**src/rtl/axis_gen_pkg.sv**
```systemverilog
// Shared types and helpers for the AXI-Stream pattern generator.
// The final-beat keep mask is expressed per byte lane so any KEEP_W can use it.
package axis_gen_pkg;

  typedef enum logic [1:0] {
    StIdle,
    StSend,
    StGap
  } state_e;

  localparam int unsigned DefDataW = 512;
  localparam int unsigned DefKeepW = DefDataW / 8;

  // Bit idx of the final-beat tkeep for a packet of len bytes.
  // A length that fills the last beat exactly yields all ones.
  function automatic logic final_keep_bit(input logic [15:0] len, input int unsigned keep_w,
                                          input int unsigned idx);
    int unsigned r;
    r = 32'(len) % keep_w;
    return (r == 0) || (idx < r);
  endfunction

endpackage

```
**src/rtl/axis_pattern_gen.sv**
```systemverilog
// AXI-Stream packet generator: emits pkt_count packets of pkt_len bytes carrying an
// incrementing 32-bit word sequence, with optional idle gaps between packets.
module axis_pattern_gen
  import axis_gen_pkg::*;
#(
  parameter int unsigned DATA_W = DefDataW,
  parameter int unsigned KEEP_W = DATA_W / 8
) (
  input  logic              axi_aclk,
  input  logic              axi_reset,
  input  logic              start,
  input  logic [15:0]       pkt_len,
  input  logic [15:0]       pkt_count,
  input  logic [7:0]        gap_cycles,
  input  logic [31:0]       seed,
  output logic [DATA_W-1:0] m_axis_tdata,
  output logic [KEEP_W-1:0] m_axis_tkeep,
  output logic              m_axis_tlast,
  output logic              m_axis_tvalid,
  input  logic              m_axis_tready,
  output logic              busy,
  output logic              done,
  output logic [31:0]       beat_total
);

  localparam int unsigned WordsPerBeat = DATA_W / 32;

  state_e              state_q, state_d;
  logic [15:0]         beats_q, beats_d;
  logic [15:0]         pkt_cnt_q, pkt_cnt_d;
  logic [15:0]         pkt_idx_q, pkt_idx_d;
  logic [15:0]         beat_idx_q, beat_idx_d;
  logic [7:0]          gap_q, gap_d;
  logic [7:0]          gap_cnt_q, gap_cnt_d;
  logic [31:0]         word_q, word_d;
  logic [KEEP_W-1:0]   last_keep_q, last_keep_d;
  logic [31:0]         beat_total_q, beat_total_d;
  logic                done_q, done_d;

  logic                tvalid_c;
  logic                is_last_beat;
  logic                is_last_pkt;
  logic [31:0]         beats_calc;
  logic [KEEP_W-1:0]   last_keep_calc;
  logic [KEEP_W-1:0]   keep_c;
  logic [DATA_W-1:0]   data_c;

  always_comb begin
    beats_calc = (32'(pkt_len) + KEEP_W - 1) / KEEP_W;
    last_keep_calc = '0;
    for (int b = 0; b < int'(KEEP_W); b++) begin
      last_keep_calc[b] = final_keep_bit(pkt_len, KEEP_W, b);
    end
  end

  assign is_last_beat = (beat_idx_q == beats_q - 16'd1);
  assign is_last_pkt  = (pkt_idx_q == pkt_cnt_q - 16'd1);

  always_comb begin
    state_d      = state_q;
    beats_d      = beats_q;
    pkt_cnt_d    = pkt_cnt_q;
    pkt_idx_d    = pkt_idx_q;
    beat_idx_d   = beat_idx_q;
    gap_d        = gap_q;
    gap_cnt_d    = gap_cnt_q;
    word_d       = word_q;
    last_keep_d  = last_keep_q;
    beat_total_d = beat_total_q;
    done_d       = 1'b0;
    tvalid_c     = 1'b0;

    unique case (state_q)
      StIdle: begin
        if (start) begin
          // Empty runs complete immediately without leaving IDLE.
          if (pkt_len == 16'd0 || pkt_count == 16'd0) begin
            done_d = 1'b1;
          end else begin
            state_d     = StSend;
            beats_d     = 16'(beats_calc);
            pkt_cnt_d   = pkt_count;
            pkt_idx_d   = 16'd0;
            beat_idx_d  = 16'd0;
            gap_d       = gap_cycles;
            word_d      = seed;
            last_keep_d = last_keep_calc;
          end
        end
      end
      StSend: begin
        tvalid_c = 1'b1;
        if (m_axis_tready) begin
          beat_total_d = beat_total_q + 32'd1;
          word_d       = word_q + 32'(WordsPerBeat);
          if (is_last_beat) begin
            beat_idx_d = 16'd0;
            if (is_last_pkt) begin
              state_d = StIdle;
              done_d  = 1'b1;
            end else begin
              pkt_idx_d = pkt_idx_q + 16'd1;
              if (gap_q != 8'd0) begin
                state_d   = StGap;
                gap_cnt_d = gap_q;
              end
            end
          end else begin
            beat_idx_d = beat_idx_q + 16'd1;
          end
        end
      end
      StGap: begin
        gap_cnt_d = gap_cnt_q - 8'd1;
        if (gap_cnt_q == 8'd1) state_d = StSend;
      end
      default: state_d = StIdle;
    endcase
  end

  always_comb begin
    keep_c = is_last_beat ? last_keep_q : '1;
    data_c = '0;
    for (int i = 0; i < int'(WordsPerBeat); i++) begin
      data_c[i*32 +: 32] = word_q + 32'(i);
    end
    for (int b = 0; b < int'(KEEP_W); b++) begin
      if (!keep_c[b]) data_c[b*8 +: 8] = 8'h00;
    end
  end

  always_comb begin
    m_axis_tvalid = tvalid_c;
    m_axis_tlast  = tvalid_c & is_last_beat;
    m_axis_tkeep  = tvalid_c ? keep_c : '0;
    m_axis_tdata  = tvalid_c ? data_c : '0;
    busy          = (state_q != StIdle);
    done          = done_q;
    beat_total    = beat_total_q;
  end

  always_ff @(posedge axi_aclk) begin
    if (axi_reset) begin
      state_q      <= StIdle;
      beats_q      <= '0;
      pkt_cnt_q    <= '0;
      pkt_idx_q    <= '0;
      beat_idx_q   <= '0;
      gap_q        <= '0;
      gap_cnt_q    <= '0;
      word_q       <= '0;
      last_keep_q  <= '0;
      beat_total_q <= '0;
      done_q       <= 1'b0;
    end else begin
      state_q      <= state_d;
      beats_q      <= beats_d;
      pkt_cnt_q    <= pkt_cnt_d;
      pkt_idx_q    <= pkt_idx_d;
      beat_idx_q   <= beat_idx_d;
      gap_q        <= gap_d;
      gap_cnt_q    <= gap_cnt_d;
      word_q       <= word_d;
      last_keep_q  <= last_keep_d;
      beat_total_q <= beat_total_d;
      done_q       <= done_d;
    end
  end

endmodule

```
**config.mk**
```make
export PLATFORM = asap7
export DESIGN_NAME = axis_pattern_gen
export DESIGN_NICKNAME = d
export VERILOG_FILES = /design/src/rtl/axis_gen_pkg.sv /design/src/rtl/axis_pattern_gen.sv
export SDC_FILE = /design/constraint.sdc
export NUM_CORES = 1
export LEC_CHECK = 0
export BUFFER_PORTS_ARGS = -buffer_cell BUFx2_ASAP7_75t_R
export CAP_MARGIN = 20
export CORE_UTILIZATION = 60
export CORNER = BC
export CTS_BUF_LIST = BUFx2_ASAP7_75t_R
export DETAILED_ROUTE_END_ITERATION = 10
export PLACE_DENSITY_LB_ADDON = 0.3
export RECOVER_POWER = 50
export SLEW_MARGIN = 20
export SYNTH_ARGS = -nofsm -noshare
export SYNTH_HDL_FRONTEND = slang
export SYNTH_SLANG_ARGS = --single-unit
```
**constraint.sdc**
```tcl
# times in ps, capacitances in fF
create_clock -name axi_aclk -period 690 [get_ports axi_aclk]
set_input_delay 34.5 -clock axi_aclk [delete_from_list [all_inputs] [get_ports axi_aclk]]
set_output_delay 34.5 -clock axi_aclk [all_outputs]
set_load 1 [all_outputs]
```
**asap7_excerpts/config.mk**
```make
# Some lines of asap7/config.mk
# A value set with ?= is a default, which the design's own settings replace.
export DONT_USE_CELLS          = *x1p*_ASAP7* *xp*_ASAP7*
export DONT_USE_CELLS          += SDF* ICG*
export IO_PLACER_H             ?= M4
export IO_PLACER_V             ?= M5
export PLACE_DENSITY ?= 0.60
export MIN_ROUTING_LAYER       ?= M2
export MIN_CLK_ROUTING_LAYER   ?= M4
export MAX_ROUTING_LAYER       ?= M7
```
**asap7_excerpts/tech.lef**
```lef
# Some lines of asap7/lef/asap7_tech_1x_201209.lef
LAYER M1
  TYPE ROUTING ;
  DIRECTION VERTICAL ;
  PITCH 0.036 ;
  WIDTH 0.018 ;
END M1
LAYER M2
  TYPE ROUTING ;
  DIRECTION HORIZONTAL ;
  WIDTH 0.018 ;
  PITCH 0.045 0.036 ;
END M2
LAYER M3
  TYPE ROUTING ;
  DIRECTION VERTICAL ;
  PITCH 0.036 ;
  WIDTH 0.018 ;
END M3
LAYER M4
  TYPE ROUTING ;
  DIRECTION HORIZONTAL ;
  PITCH 0.048 ;
  WIDTH 0.024 ;
END M4
LAYER M5
  TYPE ROUTING ;
  DIRECTION VERTICAL ;
  PITCH 0.048 ;
  WIDTH 0.024 ;
END M5
LAYER M6
  TYPE ROUTING ;
  DIRECTION HORIZONTAL ;
  PITCH 0.064 ;
  WIDTH 0.032 ;
END M6
LAYER M7
  TYPE ROUTING ;
  DIRECTION VERTICAL ;
  PITCH 0.064 ;
  WIDTH 0.032 ;
  TYPE ROUTING ;
  DIRECTION VERTICAL ;
END M7
# Some lines of asap7/lef/asap7sc7p5t_28_R_1x_220121a.lef
SITE asap7sc7p5t
  CLASS CORE ;
  SIZE 0.054 BY 0.270 ;
END asap7sc7p5t
```
**asap7_excerpts/setRC.tcl**
```tcl
# Some lines of asap7/setRC.tcl
# Resistance in kohm and capacitance in fF, per um of wire. Final timing uses extracted values instead.
set_layer_rc -layer M2 -resistance 4.62311E-02 -capacitance 1.84542E-01
set_layer_rc -layer M3 -resistance 3.63251E-02 -capacitance 1.53955E-01
set_layer_rc -layer M4 -resistance 2.03083E-02 -capacitance 1.89434E-01
set_layer_rc -layer M5 -resistance 1.93005E-02 -capacitance 1.71593E-01
set_layer_rc -layer M6 -resistance 1.18619E-02 -capacitance 1.76146E-01
set_layer_rc -layer M7 -resistance 1.25311E-02 -capacitance 1.47030E-01
set_wire_rc -signal -resistance 3.23151E-02 -capacitance 1.73323E-01
set_wire_rc -clock -resistance 5.13971E-02 -capacitance 1.44549E-01
```
**asap7_excerpts/cells.lib**
```liberty
/* Parts of the Liberty data used for synthesis and timing (excerpt, values as in the source). It
   holds, for a selection of cell families, the type with the most total area after synthesis (run
   1). Some cells of the worst setup path after layout (run 1) are included. Delay tables are given
   for some arcs of that path, cut to the rows and columns near its slews and loads. Where several
   tables fit an arc's edges, the slowest sets its delay; tables that set no delay on this path are
   left out. The other tables are samples, cut to their first index points. Units and nominal
   conditions, the same in each file, are given once. Everything else is left out. */
/* asap7/lib/NLDM/asap7sc7p5t_AO_RVT_FF_nldm_211120.lib.gz */
library (asap7sc7p5t_AO_RVT_FF_nldm_211120) {
  delay_model : table_lookup;
  capacitive_load_unit (1,ff);
  leakage_power_unit : "1pW";
  time_unit : "1ps";
  voltage_unit : "1V";
  input_threshold_pct_fall : 50;
  input_threshold_pct_rise : 50;
  nom_temperature : 0;
  nom_voltage : 0.77;
  output_threshold_pct_fall : 50;
  output_threshold_pct_rise : 50;
  slew_lower_threshold_pct_fall : 10;
  slew_lower_threshold_pct_rise : 10;
  slew_upper_threshold_pct_fall : 90;
  slew_upper_threshold_pct_rise : 90;
  operating_conditions (PVT_0P77V_0C) {
    process : 1;
    temperature : 0;
    voltage : 0.77;
  }
  lu_table_template (delay_template_7x7_x1) {
    variable_1 : input_net_transition;
    variable_2 : total_output_net_capacitance;
  }
  cell (AOI21x1_ASAP7_75t_R) {
    area : 0.11664;
    pin (Y) {
      direction : output;
      function : "(!A1 * !B) + (!A2 * !B)";
      max_capacitance : 23.04;
      timing () {
        related_pin : "A2";
        timing_sense : negative_unate;
        timing_type : combinational;
        cell_fall (delay_template_7x7_x1) {
          index_1 ("80, 160");
          index_2 ("5.76, 11.52");
          values ( \
            "28.0086, 41.7777", \
            "35.0639, 52.0002" \
          );
        }
      }
    }
    pin (A1) {
      direction : input;
      capacitance : 1.23979;
    }
    pin (A2) {
      direction : input;
      capacitance : 1.08977;
    }
    pin (B) {
      direction : input;
      capacitance : 1.24162;
    }
  }
}
/* asap7/lib/NLDM/asap7sc7p5t_INVBUF_RVT_FF_nldm_220122.lib.gz */
library (asap7sc7p5t_INVBUF_RVT_FF_nldm_211120) {
  lu_table_template (delay_template_7x7_x1) {
    variable_1 : input_net_transition;
    variable_2 : total_output_net_capacitance;
  }
  cell (BUFx2_ASAP7_75t_R) {
    area : 0.0729;
    leakage_power () {
      value : 86.9786;
    }
    pin (Y) {
      direction : output;
      function : "A";
      max_capacitance : 92.16;
    }
    pin (A) {
      direction : input;
      capacitance : 0.577042;
    }
  }
  cell (BUFx6f_ASAP7_75t_R) {
    area : 0.1458;
    pin (Y) {
      direction : output;
      function : "A";
      max_capacitance : 184.32;
      timing () {
        related_pin : "A";
        timing_sense : positive_unate;
        timing_type : combinational;
        cell_rise (delay_template_7x7_x1) {
          index_1 ("160, 320");
          index_2 ("23.04, 46.08, 92.16");
          values ( \
            "39.6278, 50.11, 70.8639", \
            "46.8083, 57.3144, 77.7961" \
          );
        }
      }
    }
    pin (A) {
      direction : input;
      capacitance : 1.33316;
    }
  }
}
/* asap7/lib/NLDM/asap7sc7p5t_OA_RVT_FF_nldm_211120.lib.gz */
library (asap7sc7p5t_OA_RVT_FF_nldm_211120) {
  lu_table_template (delay_template_7x7_x1) {
    variable_1 : input_net_transition;
    variable_2 : total_output_net_capacitance;
  }
  power_lut_template (power_template_7x7_x1) {
    variable_1 : input_transition_time;
    variable_2 : total_output_net_capacitance;
  }
  cell (OA211x2_ASAP7_75t_R) {
    area : 0.11664;
    leakage_power () {
      value : 109.87;
    }
    pin (Y) {
      direction : output;
      function : "(A1 * B * C) + (A2 * B * C)";
      max_capacitance : 92.16;
      timing () {
        related_pin : "B";
        timing_sense : positive_unate;
        timing_type : combinational;
        when : "(A1 * !A2 * C)";
        cell_rise (delay_template_7x7_x1) {
          index_1 ("5, 10");
          index_2 ("1.44, 2.88, 5.76");
          values ( \
            "19.9853, 22.859, 27.6357", \
            "21.0047, 23.8775, 28.6563" \
          );
        }
      }
      internal_power () {
        related_pin : "C";
        when : "(!A1 * A2 * B)";
        rise_power (power_template_7x7_x1) {
          index_1 ("5, 10, 20");
          index_2 ("1.44, 2.88");
          values ( \
            "0.241871, 0.248194", \
            "0.239628, 0.245737", \
            "0.236844, 0.242005" \
          );
        }
      }
    }
    pin (A1) {
      direction : input;
      capacitance : 0.541166;
    }
    pin (A2) {
      direction : input;
      capacitance : 0.570419;
    }
    pin (B) {
      direction : input;
      capacitance : 0.437017;
    }
    pin (C) {
      direction : input;
      capacitance : 0.447261;
    }
  }
}
/* asap7/lib/NLDM/asap7sc7p5t_SIMPLE_RVT_FF_nldm_211120.lib.gz */
library (asap7sc7p5t_SIMPLE_RVT_FF_nldm_250407) {
  lu_table_template (delay_template_7x7) {
    variable_1 : input_net_transition;
    variable_2 : total_output_net_capacitance;
  }
  cell (AND3x1_ASAP7_75t_R) {
    area : 0.08748;
    cell_leakage_power : 64.4823;
    leakage_power () {
      value : 64.4823;
    }
    pin (Y) {
      direction : output;
      function : "(A * B * C)";
      max_capacitance : 46.08;
    }
    pin (A) {
      direction : input;
      capacitance : 0.653322;
    }
    pin (B) {
      direction : input;
      capacitance : 0.612447;
    }
    pin (C) {
      direction : input;
      capacitance : 0.645417;
    }
  }
  cell (AND5x1_ASAP7_75t_R) {
    area : 0.11664;
    pin (Y) {
      direction : output;
      function : "(A * B * C * D * E)";
      max_capacitance : 368.64;
      timing () {
        related_pin : "C";
        timing_sense : positive_unate;
        timing_type : combinational;
        cell_rise (delay_template_7x7) {
          index_1 ("20, 40");
          index_2 ("5.76, 11.52");
          values ( \
            "44.4403, 60.3535", \
            "47.2935, 63.2605" \
          );
        }
      }
    }
    pin (A) {
      direction : input;
      capacitance : 0.565781;
    }
    pin (B) {
      direction : input;
      capacitance : 0.521039;
    }
    pin (C) {
      direction : input;
      capacitance : 0.519626;
    }
    pin (D) {
      direction : input;
      capacitance : 0.519304;
    }
    pin (E) {
      direction : input;
      capacitance : 0.560405;
    }
  }
  cell (XNOR2x2_ASAP7_75t_R) {
    area : 0.16038;
    pin (Y) {
      direction : output;
      function : "(A * B) + (!A * !B)";
      max_capacitance : 92.16;
      timing () {
        related_pin : "A";
        timing_sense : non_unate;
        timing_type : combinational;
        cell_rise (delay_template_7x7) {
          index_1 ("10, 20, 40");
          index_2 ("1.44, 2.88");
          values ( \
            "21.8907, 24.1635", \
            "23.9129, 26.1828", \
            "26.8231, 29.0927" \
          );
        }
      }
    }
    pin (A) {
      direction : input;
      capacitance : 1.08224;
    }
    pin (B) {
      direction : input;
      capacitance : 1.01434;
    }
  }
}
/* asap7/lib/NLDM/asap7sc7p5t_SEQ_RVT_FF_nldm_220123.lib */
library (asap7sc7p5t_SEQ_RVT_FF_nldm_220123) {
  lu_table_template (delay_template_7x7) {
    variable_1 : input_net_transition;
    variable_2 : total_output_net_capacitance;
  }
  power_lut_template (passive_power_template_7x1) {
    variable_1 : input_transition_time;
  }
  cell (DFFHQNx1_ASAP7_75t_R) {
    area : 0.2916;
    leakage_power () {
      value : 150.698;
    }
    pin (QN) {
      direction : output;
      function : "IQN";
      max_capacitance : 46.08;
      timing () {
        related_pin : "CLK";
        timing_sense : non_unate;
        timing_type : rising_edge;
        cell_rise (delay_template_7x7) {
          index_1 ("10, 20, 40");
          index_2 ("1.44, 2.88, 5.76, 11.52");
          values ( \
            "38.6193, 44.0722, 53.2093, 69.1807", \
            "41.225, 46.6707, 55.7888, 71.7458", \
            "44.9369, 50.3807, 59.4977, 75.4545" \
          );
        }
      }
    }
    pin (CLK) {
      direction : input;
      capacitance : 0.52201;
      internal_power () {
        when : "(!D * !QN)";
        fall_power (passive_power_template_7x1) {
          index_1 ("5, 10, 20");
          values ( \
            "0.729938, 0.724046, 0.718802" \
          );
        }
      }
    }
    pin (D) {
      direction : input;
      capacitance : 0.62135;
    }
    ff (IQN,IQNN) {
      clocked_on : "CLK";
      next_state : "!D";
    }
  }
}
```
; Cells and area after synthesis (run 1), for the excerpt's cell types
[synth_cell_usage]
columns = lib_cell, n, total_area_um2
row1 = DFFHQNx1, 206, 60.070
row2 = OA211x2, 284, 33.126
row3 = AND3x1, 245, 21.433
row4 = BUFx2, 281, 20.485
row5 = XNOR2x2, 83, 13.312
row6 = AOI21x1, 83, 9.681
row7 = AND5x1, 10, 1.166
row8 = other types (32), 1584, 150.597
row9 = all cells, 2776, 309.869

; Slew, load and delay along the final worst setup path (run 1)
; Extracted parasitics: loads include the wires, and delays are computed at the effective capacitance, not at the whole load.
[layout_launch]
kind = flip-flop to output port
launch_clock_arrival_ps = 71.1
[layout_path_arcs]
columns = lib_cell, pins, edge_in_out, wire_delay_in_ps, in_slew_ps, fanout, output_load_fF, cell_delay_ps
row1 = DFFHQNx1, CLK->QN, rise->rise, 0.0, 18.9, 4, 4.34, 50.9
row2 = AND5x1, C->Y, rise->rise, 0.2, 35.1, 12, 10.42, 58.4
row3 = AND4x1, D->Y, rise->rise, 1.3, 72.2, 3, 3.08, 34.8
row4 = XNOR2x2, A->Y, rise->rise, 0.2, 25.2, 1, 0.68, 23.5
row5 = OA211x2, B->Y, rise->rise, 0.1, 6.8, 1, 0.67, 18.8
row6 = AND4x1, B->Y, rise->rise, 0.0, 7.8, 38, 47.74, 134.5
row7 = BUFx6f, A->Y, rise->rise, 10.0, 314.4, 34, 43.02, 43.6
row8 = AOI21x1, A2->Y, rise->fall, 24.9, 93.9, 9, 11.35, 41.6
row9 = OA211x2, B->Y, fall->fall, 4.3, 87.5, 1, 0.81, 48.9
row10 = BUFx2, A->Y, fall->fall, 0.1, 12.4, 1, 1.47, 15.7
[layout_capture]
arrival_time_ps = 583.1
required_time_ps = 655.5
path_slack_ps = 72.4

==> results of run 1 <==
worst min-delay path: cells and delay by family:
family | cells | cell delay [ps]
AOI/OAI and AO/OA | 1 | 21
buffers and inverters | 3 | 35
registers in the layout (all words and copies together), names as in the netlist:
signal and cells:
beat_idx_q 16, beat_total 32, beats_q 11, done 1, gap_cnt_q 8, gap_q 8
last_keep_q 64, pkt_cnt_q 16, pkt_idx_q 16, state_q 2, word_q 32
kinds of logic after synthesis:
kind of cell,after synthesis,synth area share [%]
simple gates,1139,33.0
buf+inv,447,9.11
compound gates,853,31.7
xor+xnor,131,6.78
flops,206,19.4
cell type report:
type | count | area [um2]
multi-input combinational | 2123 | 222
fill | 2755 | 148
timing repair buffer | 840 | 62.7
sequential | 206 | 60.1
inverter | 156 | 6.84
tap | 166 | 4.84
clock buffer | 48 | 3.50
clock inverter | 11 | 0.671
cells in the final DEF (no fill, tap or decap), types with 31 or more instances in the layout:
| cell type | synthesis | final |
|---|---|---|
| AND4x1 | 31 | 31 |
| NAND2x1 | 225 | 225 |
| DFFHQNx1 | 206 | 205 |
| OR4x1 | 48 | 48 |
| AND3x1 | 245 | 245 |
| XOR2x2 | 47 | 47 |
| BUFx2 | 281 | 857 |
| AOI21x1 | 83 | 83 |
| XNOR2x2 | 83 | 83 |
| AND2x2 | 184 | 184 |
| OR3x1 | 175 | 175 |
| OR2x2 | 88 | 88 |
| INVx1 | 155 | 155 |
| OA211x2 | 284 | 284 |
| NOR2x1 | 102 | 102 |
| OAI21x1 | 232 | 232 |
| AO21x1 | 108 | 108 |
| OA21x2 | 66 | 66 |
path summary, 6_finish.rpt:
kind	startpoint	end	cells past startpoint
worst max-delay path	beats_q[2]$_SDFFE_PP0P_	m_axis_tdata[197]	9
worst min-delay path	seed[3]	word_q[3]$_SDFFE_PP0P_	4
worst max register to register	beats_q[2]$_SDFFE_PP0P_	gap_cnt_q[2]$_SDFFE_PP0P_	8
worst min register to register	last_keep_q[0]$_SDFFE_PP0P_	last_keep_q[0]$_SDFFE_PP0P_	1
power by group:
part           switching [mW]  total (mW)  leakage (nW)  internal, mW
Clock                   0.176       0.272          2.48        0.0960
Combinational            1.24        2.37           199          1.12
Sequential              0.219       0.823          33.6         0.604
Total                    1.64        3.46           235          1.82
layer usage:
metal	up-vias	wire, um	track usage [%]
M6	10	28	0.121
M1	11000	-	-
M2	17000	3340	46.7
M7	-	21	0.301
M5	38	892	9.80
M3	4272	5660	44.3
M4	878	2440	10.9
stage by stage:
stage               power [mW]  worst slack [ps]  utilization, %
floorplan                 2.48               350               -
global placement          3.08               199            68.1
detailed placement        3.11               188            68.3
CTS                       3.38               108            70.4
global route              3.52              60.1            70.9
finish                    3.46              72.4            70.9
==> impl_metrics.ini, run 1 <==
[timing]
slew_headroom_pct = -13.8
fin_crit_sh_pct = 89.5
rsz0062_at_grt = false
hold_viol_final = 0
worst_pin_slew_ps = 364
max_freq_ghz = 1.62
post-route-min-period_ps = 618
hold_ws_ps = 5.53
slew_viol_final = 67
skew_ps = 7.35
setup_viol = 0
setup_tns_ps = 0

[setup_path]
crit_path_max_incr_delay_ps = 134
crit_type = flip-flop to primary output
critPathRequiredTime_ps = 656
cp.arrival_ps = 583
crit_fanout = 38
end_kind = primary output
crit_buf_inv = 2
r2r_slack_ps = 131
slowest_stage = AND4x1
worstPathCellList = AND5x1, AND4x1, XNOR2x2, OA211x2, AND4x1, BUFx6f, AOI21x1, OA211x2, BUFx2
critPathTopFamily = simple AND/OR/NAND/NOR gates
startpoint_type = flip-flop

[cts]
cts_resized = 0
clkSinkCount = 206
ctsHoldBuffers = 94
h-tree-depth = 2
root_buffer = BUFx2
cts_buffers = 38
clockBufferDepth = 3
clock_latency_ps = 73
clk_pin_slew_worst_paths_ps = 21
postCtsSetupBuffers = 0
cts_tree = done

[synth]
ys_seq_area_share_pct = 19.4
netlist_instances = 2776
yosys.cell_count.top_type = OA211x2
ys_warn_count = 1
mappedNetlistArea_um2 = 310
synth.largest_area_cell = DFFHQNx1
synthTopCellsByArea = DFFHQNx1 19%, OA211x2 11%, OAI21x1 8.7%
synth_commonest_cells = 284 x OA211x2, 281 x BUFx2, 245 x AND3x1
syn_avg_cell_area_um2 = 0.112
async_reset_ff_share_pct = 0
yosysUniqueCellTypes = 39
syn_nets = 2852
synth-seq-cells = 206
synth_flop_cell = DFFHQNx1
synth_top_area_share_pct = 19.4

[flow_run]
drv_cap = 2

[routing]
vias = 33200
drtAntennaViolNets = 0
viasPerCell = 9.34
routed_wl_um = 12400
firstDrtPassIters = 5
drt_iter0_drc = 967
wl_per_cell_um = 3.49
drc_errors = 0

[grt]
grt_use_total_pct = 22.8
grt.overflow.total = 0
grt_pass1_wl_um = 17300
grt_max_degree = 88
grt_pass1_vias = 27900

[floorplanning]
initial_core_util_pct = 61.0
die_h_um = 24.7
io_pins = 688
rows = 83
core_um2 = 508
die_area_um2 = 611
dieWidth_um = 24.7

[finish]
num_antenna_cells = 0
instances_no_fill = 3550
final_layout_size_suffix_gt1_share_pct = 49.2
final_area_um2 = 360
nets = 3441
areaGrowthSynthToFinish_pct = 16.2

[power_and_ir_drop]
peakVddDrop_mv = 4.19
leakagePower_nw = 235
power_density_nw_per_um2 = 9610

[placed_design]
place_hpwl_um = 9060
place_congestion = 0.666
placedInstanceArea_um2 = 347
placedCellCount = 3369
io_buffers = 687

[worst_hold_path]
hold_path.class = input pin to flip-flop

[outcome]
failed_checks = max-capacitance violations, max-slew violations
status = finished with violations
Power figures use the tool's default switching activity.
==> run 2: changes to the inputs <==
- CELL_PAD_IN_SITES_DETAIL_PLACEMENT: default -> 2
- CELL_PAD_IN_SITES_GLOBAL_PLACEMENT: default -> 2
- CORE_MARGIN: default -> 1.2
- CORE_UTILIZATION: 60 -> 30
- clock period: 690 -> 540 ps (I/O delays scaled with it)
==> run 2 against run 1 <==
Largest power group unchanged. Global-route usage shrank 6.8 points. Final area is 3.8% higher. Routed wire length up 36%. Hold slack better by 1.5 ps. Combinational power grew 38%. The run still ends with max-capacitance violations, max-slew violations unresolved. Sequential share of layout area is 0.61 points lower.
==> impl_metrics.ini, run 2 (synthesis results as in run 1) <==
[grt]
grt_pass1_vias = 30200
grt.overflow.total = 0
grt_use_total_pct = 16.0
grt_pass1_wl_um = 22500
grt_max_degree = 68

[placed_design]
placedInstanceArea_um2 = 353
placedCellCount = 3532
place_congestion = 0.658
io_buffers = 687
place_hpwl_um = 12700

[finish]
largest_reg_flops = 64
num_antenna_cells = 0
nets = 3569
regMostFlops = last_keep_q
final_common_cell = BUFx2
final_area_um2 = 374
regArea_um2 = 60.1
layout_common_cells = 972 x BUFx2, 284 x OA211x2, 245 x AND3x1
multi_input_area_um2 = 222
final_layout_size_suffix_gt1_share_pct = 51.2
fillers = 6659
areaGrowthSynthToFinish_pct = 20.6
instances_no_fill = 3820

[cts]
cts_buffers = 41
clkSinkCount = 206
postCtsSetupBuffers = 0
clockBufferDepth = 3
clock_latency_ps = 78
h-tree-depth = 2
cts_resized = 0
root_buffer = BUFx2
clk_pin_slew_worst_paths_ps = 19
cts_tree = done

[setup_path]
cp.arrival_ps = 493
end_kind = primary output
crit_fanout = 23
r2r_slack_ps = 91
critPathRequiredTime_ps = 513
startpoint_type = flip-flop
crit_type = flip-flop to primary output
crit_path_start = beats_q[2]$_SDFFE_PP0P_
rr_startpoint = state_q[0]$_SDFFE_PP0P_

[timing]
worst_pin_slew_ps = 376
skew_ps = 10.6
setup_viol = 0
max_freq_ghz = 1.92
fin_crit_sh_pct = 96.3
setup_tns_ps = 0
post-route-min-period_ps = 520
slew_viol_final = 118
rsz0062_at_grt = false
slew_headroom_pct = -17.4
hold_viol_final = 0

[floorplanning]
rows = 118
io_pins = 688
core_um2 = 1020
die_h_um = 34.5
initial_core_util_pct = 30.3
die_area_um2 = 1190
dieWidth_um = 34.5

[power_and_ir_drop]
p_int_mw = 2.36
p_clk_share_pct = 8.8
power.share.switching_pct = 49.0
p_sw_mw = 2.26
peakVddDrop_mv = 3.18
leakagePower_nw = 242
power_density_nw_per_um2 = 12400
p_comb_share_pct = 70.5
seqPwrFrac_pct = 20.7

[routing]
wl_per_cell_um = 4.41
viasPerCell = 8.86
routed_wl_um = 16800
drt_iter0_drc = 712
drtAntennaViolNets = 0
vias = 33900
firstDrtPassIters = 4
drc_errors = 0

[worst_hold_path]
worstHoldStart = seed[4]
hold_path.class = input pin to flip-flop

[outcome]
failed_checks = max-capacitance violations, max-slew violations
status = finished with violations

[flow_run]
drv_cap = 2
-- run 2: changes by cell type in the layout (fill, tap and decap cells not counted), sizes merged --
cell	before	now
INV	167	170
BUF	888	1025
-- run 2: power by group through the flow --
stage	sequential, mW	combinational, mW	clock (mW)
floorplan	0.883	2.29	0
global placement	0.974	3.10	0
detailed placement	0.976	3.13	0
CTS	0.953	3.19	0.407
global route	0.963	3.34	0.432
finish	0.957	3.26	0.404
-- run 2: final cells by class --
| cell class | count | area share [%] |
|---|---|---|
| flip-flops and latches | 206 | 16.1 |
| clock buffers | 60 | 1.17 |
| clock inverters | 14 | 0.250 |
| well taps | 296 | 2.31 |
| repair buffers | 965 | 19.1 |
| inverters | 156 | 1.83 |
| multi-input cells | 2123 | 59.3 |
-- run 2: worst max-delay path, cell delays in order, from the launching register on --
cell      delay (ps)
DFFHQNx1          52
AND5x1            59
AND4x1            35
XNOR2x2           24
OA211x2           19
AND4x2            52
BUFx3             45
AOI21x1           41
OA211x2           47
BUFx2             15
-- run 2: per-layer routing --
layer | wire length, um | track usage (%) | vias up | share of wire, %
M7 | 39 | 0.326 | - | 0.23
M2 | 5660 | 32.3 | 19000 | 34
M4 | 2310 | 8.18 | 662 | 14
M5 | 832 | 4.56 | 19 | 4.9
M6 | 12 | 0.0719 | 12 | 0.071
M3 | 7970 | 32.6 | 2868 | 47
M1 | - | - | 11300 | -
-- run 2: stage by stage --
stage | setup WS, ps | power (mW) | util [%] | hold WS (ps)
floorplan | 208 | 3.17 | - | 35.4
global placement | 121 | 4.07 | 34.6 | 38.5
detailed placement | 117 | 4.11 | 34.6 | 39.1
CTS | 25.3 | 4.55 | 36.5 | 0.0728
global route | 6.43 | 4.74 | 36.6 | 0.0101
finish | 20.2 | 4.62 | 36.6 | 7.06
-- run 2: timing repair --
item,in CTS,in global routing
hold endpoints to repair,85,23
hold buffers,191,23
setup endpoints to repair,0,0
-- run 2: path summary, 6_finish.rpt --
check | endpoint | cells after the start
worst max-delay path | m_axis_tdata[313] | 9
worst min-delay path | word_q[4]$_SDFFE_PP0P_ | 6
worst max register to register | word_q[5]$_SDFFE_PP0P_ | 8
worst min register to register | last_keep_q[0]$_SDFFE_PP0P_ | 1
==> run 3: changes to the inputs <==
- GPL_TIMING_DRIVEN: default -> 0
- PLACE_DENSITY_LB_ADDON: 0.3 -> 0.1
==> run 3 against run 2 <==
The flow now finishes without violations. Register-to-register slack better by 77 ps. Global-route usage is 1.4 points higher. Sequential cell count stayed put. Largest power group unchanged.
==> impl_metrics.ini, run 3 (synthesis results as in run 1) <==
[cts]
h-tree-depth = 2
clk_pin_slew_worst_paths_ps = 20
cts_buffers = 37
root_buffer = BUFx2
clock_latency_ps = 75
postCtsSetupBuffers = 0
clockBufferDepth = 3
clkSinkCount = 206
cts_tree = done

[floorplanning]
io_pins = 688
dieWidth_um = 34.5
core_um2 = 1020
initial_core_util_pct = 30.3
die_h_um = 34.5
rows = 118
die_area_um2 = 1190

[flow_run]
drv_cap = 0

[routing]
vias = 35600
highest-signal-layer = M6
wl_m2_um = 6410
viasPerCell = 8.94
wl_per_cell_um = 4.61
drc_errors = 0
firstDrtPassIters = 5
wl_m3_um = 9040
drt_iter0_drc = 746
drtAntennaViolNets = 0
routed_wl_um = 18400
route.m4.wl_um = 2060

[grt]
grt_use_total_pct = 17.4
grt_max_degree = 11
grt_pass1_vias = 31000
grt.overflow.total = 0
grt_pass1_wl_um = 24100

[timing]
skew_ps = 8.33
hold_viol_final = 0
post-route-min-period_ps = 507
rsz0062_at_grt = false
worst_pin_slew_ps = 113
setup_viol = 0
timing.final.ws_setup_ps = 33.0
fin_crit_sh_pct = 93.9
max_freq_ghz = 1.97
slew_viol_final = 0
setup_tns_ps = 0
slew_headroom_pct = 64.8

[finish]
final_layout_size_suffix_gt1_share_pct = 53.3
nets = 3738
largest_reg_flops = 64
areaGrowthSynthToFinish_pct = 24.1
regArea_um2 = 60.1
num_antenna_cells = 0
fillers = 6756
multi_input_area_um2 = 222
regMostFlops = last_keep_q
final_common_cell = BUFx2
layout_common_cells = 1187 x BUFx2, 284 x OA211x2, 245 x AND3x1

[placed_design]
place_hpwl_um = 14800
io_buffers = 684
place_congestion = 0.654
pre_cts_slack_ps = 131

[setup_path]
crit_type = flip-flop to primary output
critPathRequiredTime_ps = 513
end_kind = primary output
cp.arrival_ps = 480
startpoint_type = flip-flop
crit_fanout = 10

[power_and_ir_drop]
p_sw_mw = 2.34
peakVddDrop_mv = 2.73
p_int_mw = 2.34
p_comb_share_pct = 73.3
power.share.switching_pct = 50.0
seqPwrFrac_pct = 19.0
power_density_nw_per_um2 = 12200
p_total_mw = 4.68
p_clk_share_pct = 7.7
leakagePower_nw = 253

[outcome]
status = complete, no violations

[worst_hold_path]
hold_path.class = input pin to flip-flop
## run 3: cell count changes in the layout (fill, tap and decap cells not counted)
cell / delta
INVx4: -2
BUFx6f: -3
AND4x1: +1
NAND2x1: +1
DFFHQNx2: -1
INVx3: -1
BUFx3: -46
BUFx2: +215
DFFHQNx1: +1
AND4x2: -1
NAND2x2: -1
BUFx4f: +1
INVx2: -3
INVx5: -1
## run 3: worst paths after layout
| check | startpoint | endpoint | slack [ps] | cells past startpoint |
|---|---|---|---|---|
| worst max-delay path | beats_q[0]$_SDFFE_PP0P_ | m_axis_tdata[85] | 33 | 12 |
| worst min-delay path | seed[4] | word_q[4]$_SDFFE_PP0P_ | 7 | 6 |
| worst max register to register | beats_q[0]$_SDFFE_PP0P_ | gap_cnt_q[5]$_SDFFE_PP0P_ | 168 | 11 |
| worst min register to register | last_keep_q[0]$_SDFFE_PP0P_ | last_keep_q[0]$_SDFFE_PP0P_ | 39 | 1 |
## run 3: power groups by stage
stage	Clock, mW	Sequential (mW)	Combinational, mW
2_1_floorplan	0	0.883	2.29
4_1_cts	0.364	0.888	3.37
3_5_place_dp	0	0.912	3.32
3_3_place_gp	0	0.909	3.30
5_1_grt	0.387	0.896	3.51
6_report	0.362	0.890	3.43
## run 3: stage by stage
stage	utilization (%)	hold slack (ps)	cell area, um2	instances
2_1_floorplan	-	35.4	310	2776
6_report	37.6	6.91	385	3980
3_5_place_dp	36.0	37.5	368	3756
3_3_place_gp	36.0	37.6	368	3756
5_1_grt	37.6	0.00769	385	3980
4_1_cts	37.6	0.0211	384	3970
## run 3: routing by layer
metal	GRT usage (%)	vias to the layer above
M3	37.3	2988
M2	36.4	20300
M6	0	0
M5	4.55	2
M1	-	11600
M4	6.00	664
M7	0	-
## run 3: cell type report
cell class	count	share of cell area, %
multi-input combinational	2123	57.6
buffer	291	5.54
tap	296	2.24
inverter	156	1.77
timing repair buffer	847	16.1
clock inverter	7	0.106
clock buffer	54	1.02
sequential	206	15.6
## run 3: timing repair
action,CTS,global route
hold buffers,153,10
gates resized for setup,0,0
hold endpoints to repair,78,11
## run 3: worst max-delay path: stages, from the launching register on
cell and delay (ps):
DFFHQNx1 53, AND5x1 37, BUFx2 28, AND4x1 35, AND3x1 20, OA22x2 16
AND4x1 22, BUFx2 24, BUFx4f 26, BUFx3 26, AOI21x1 29, OA211x2 48
BUFx2 16
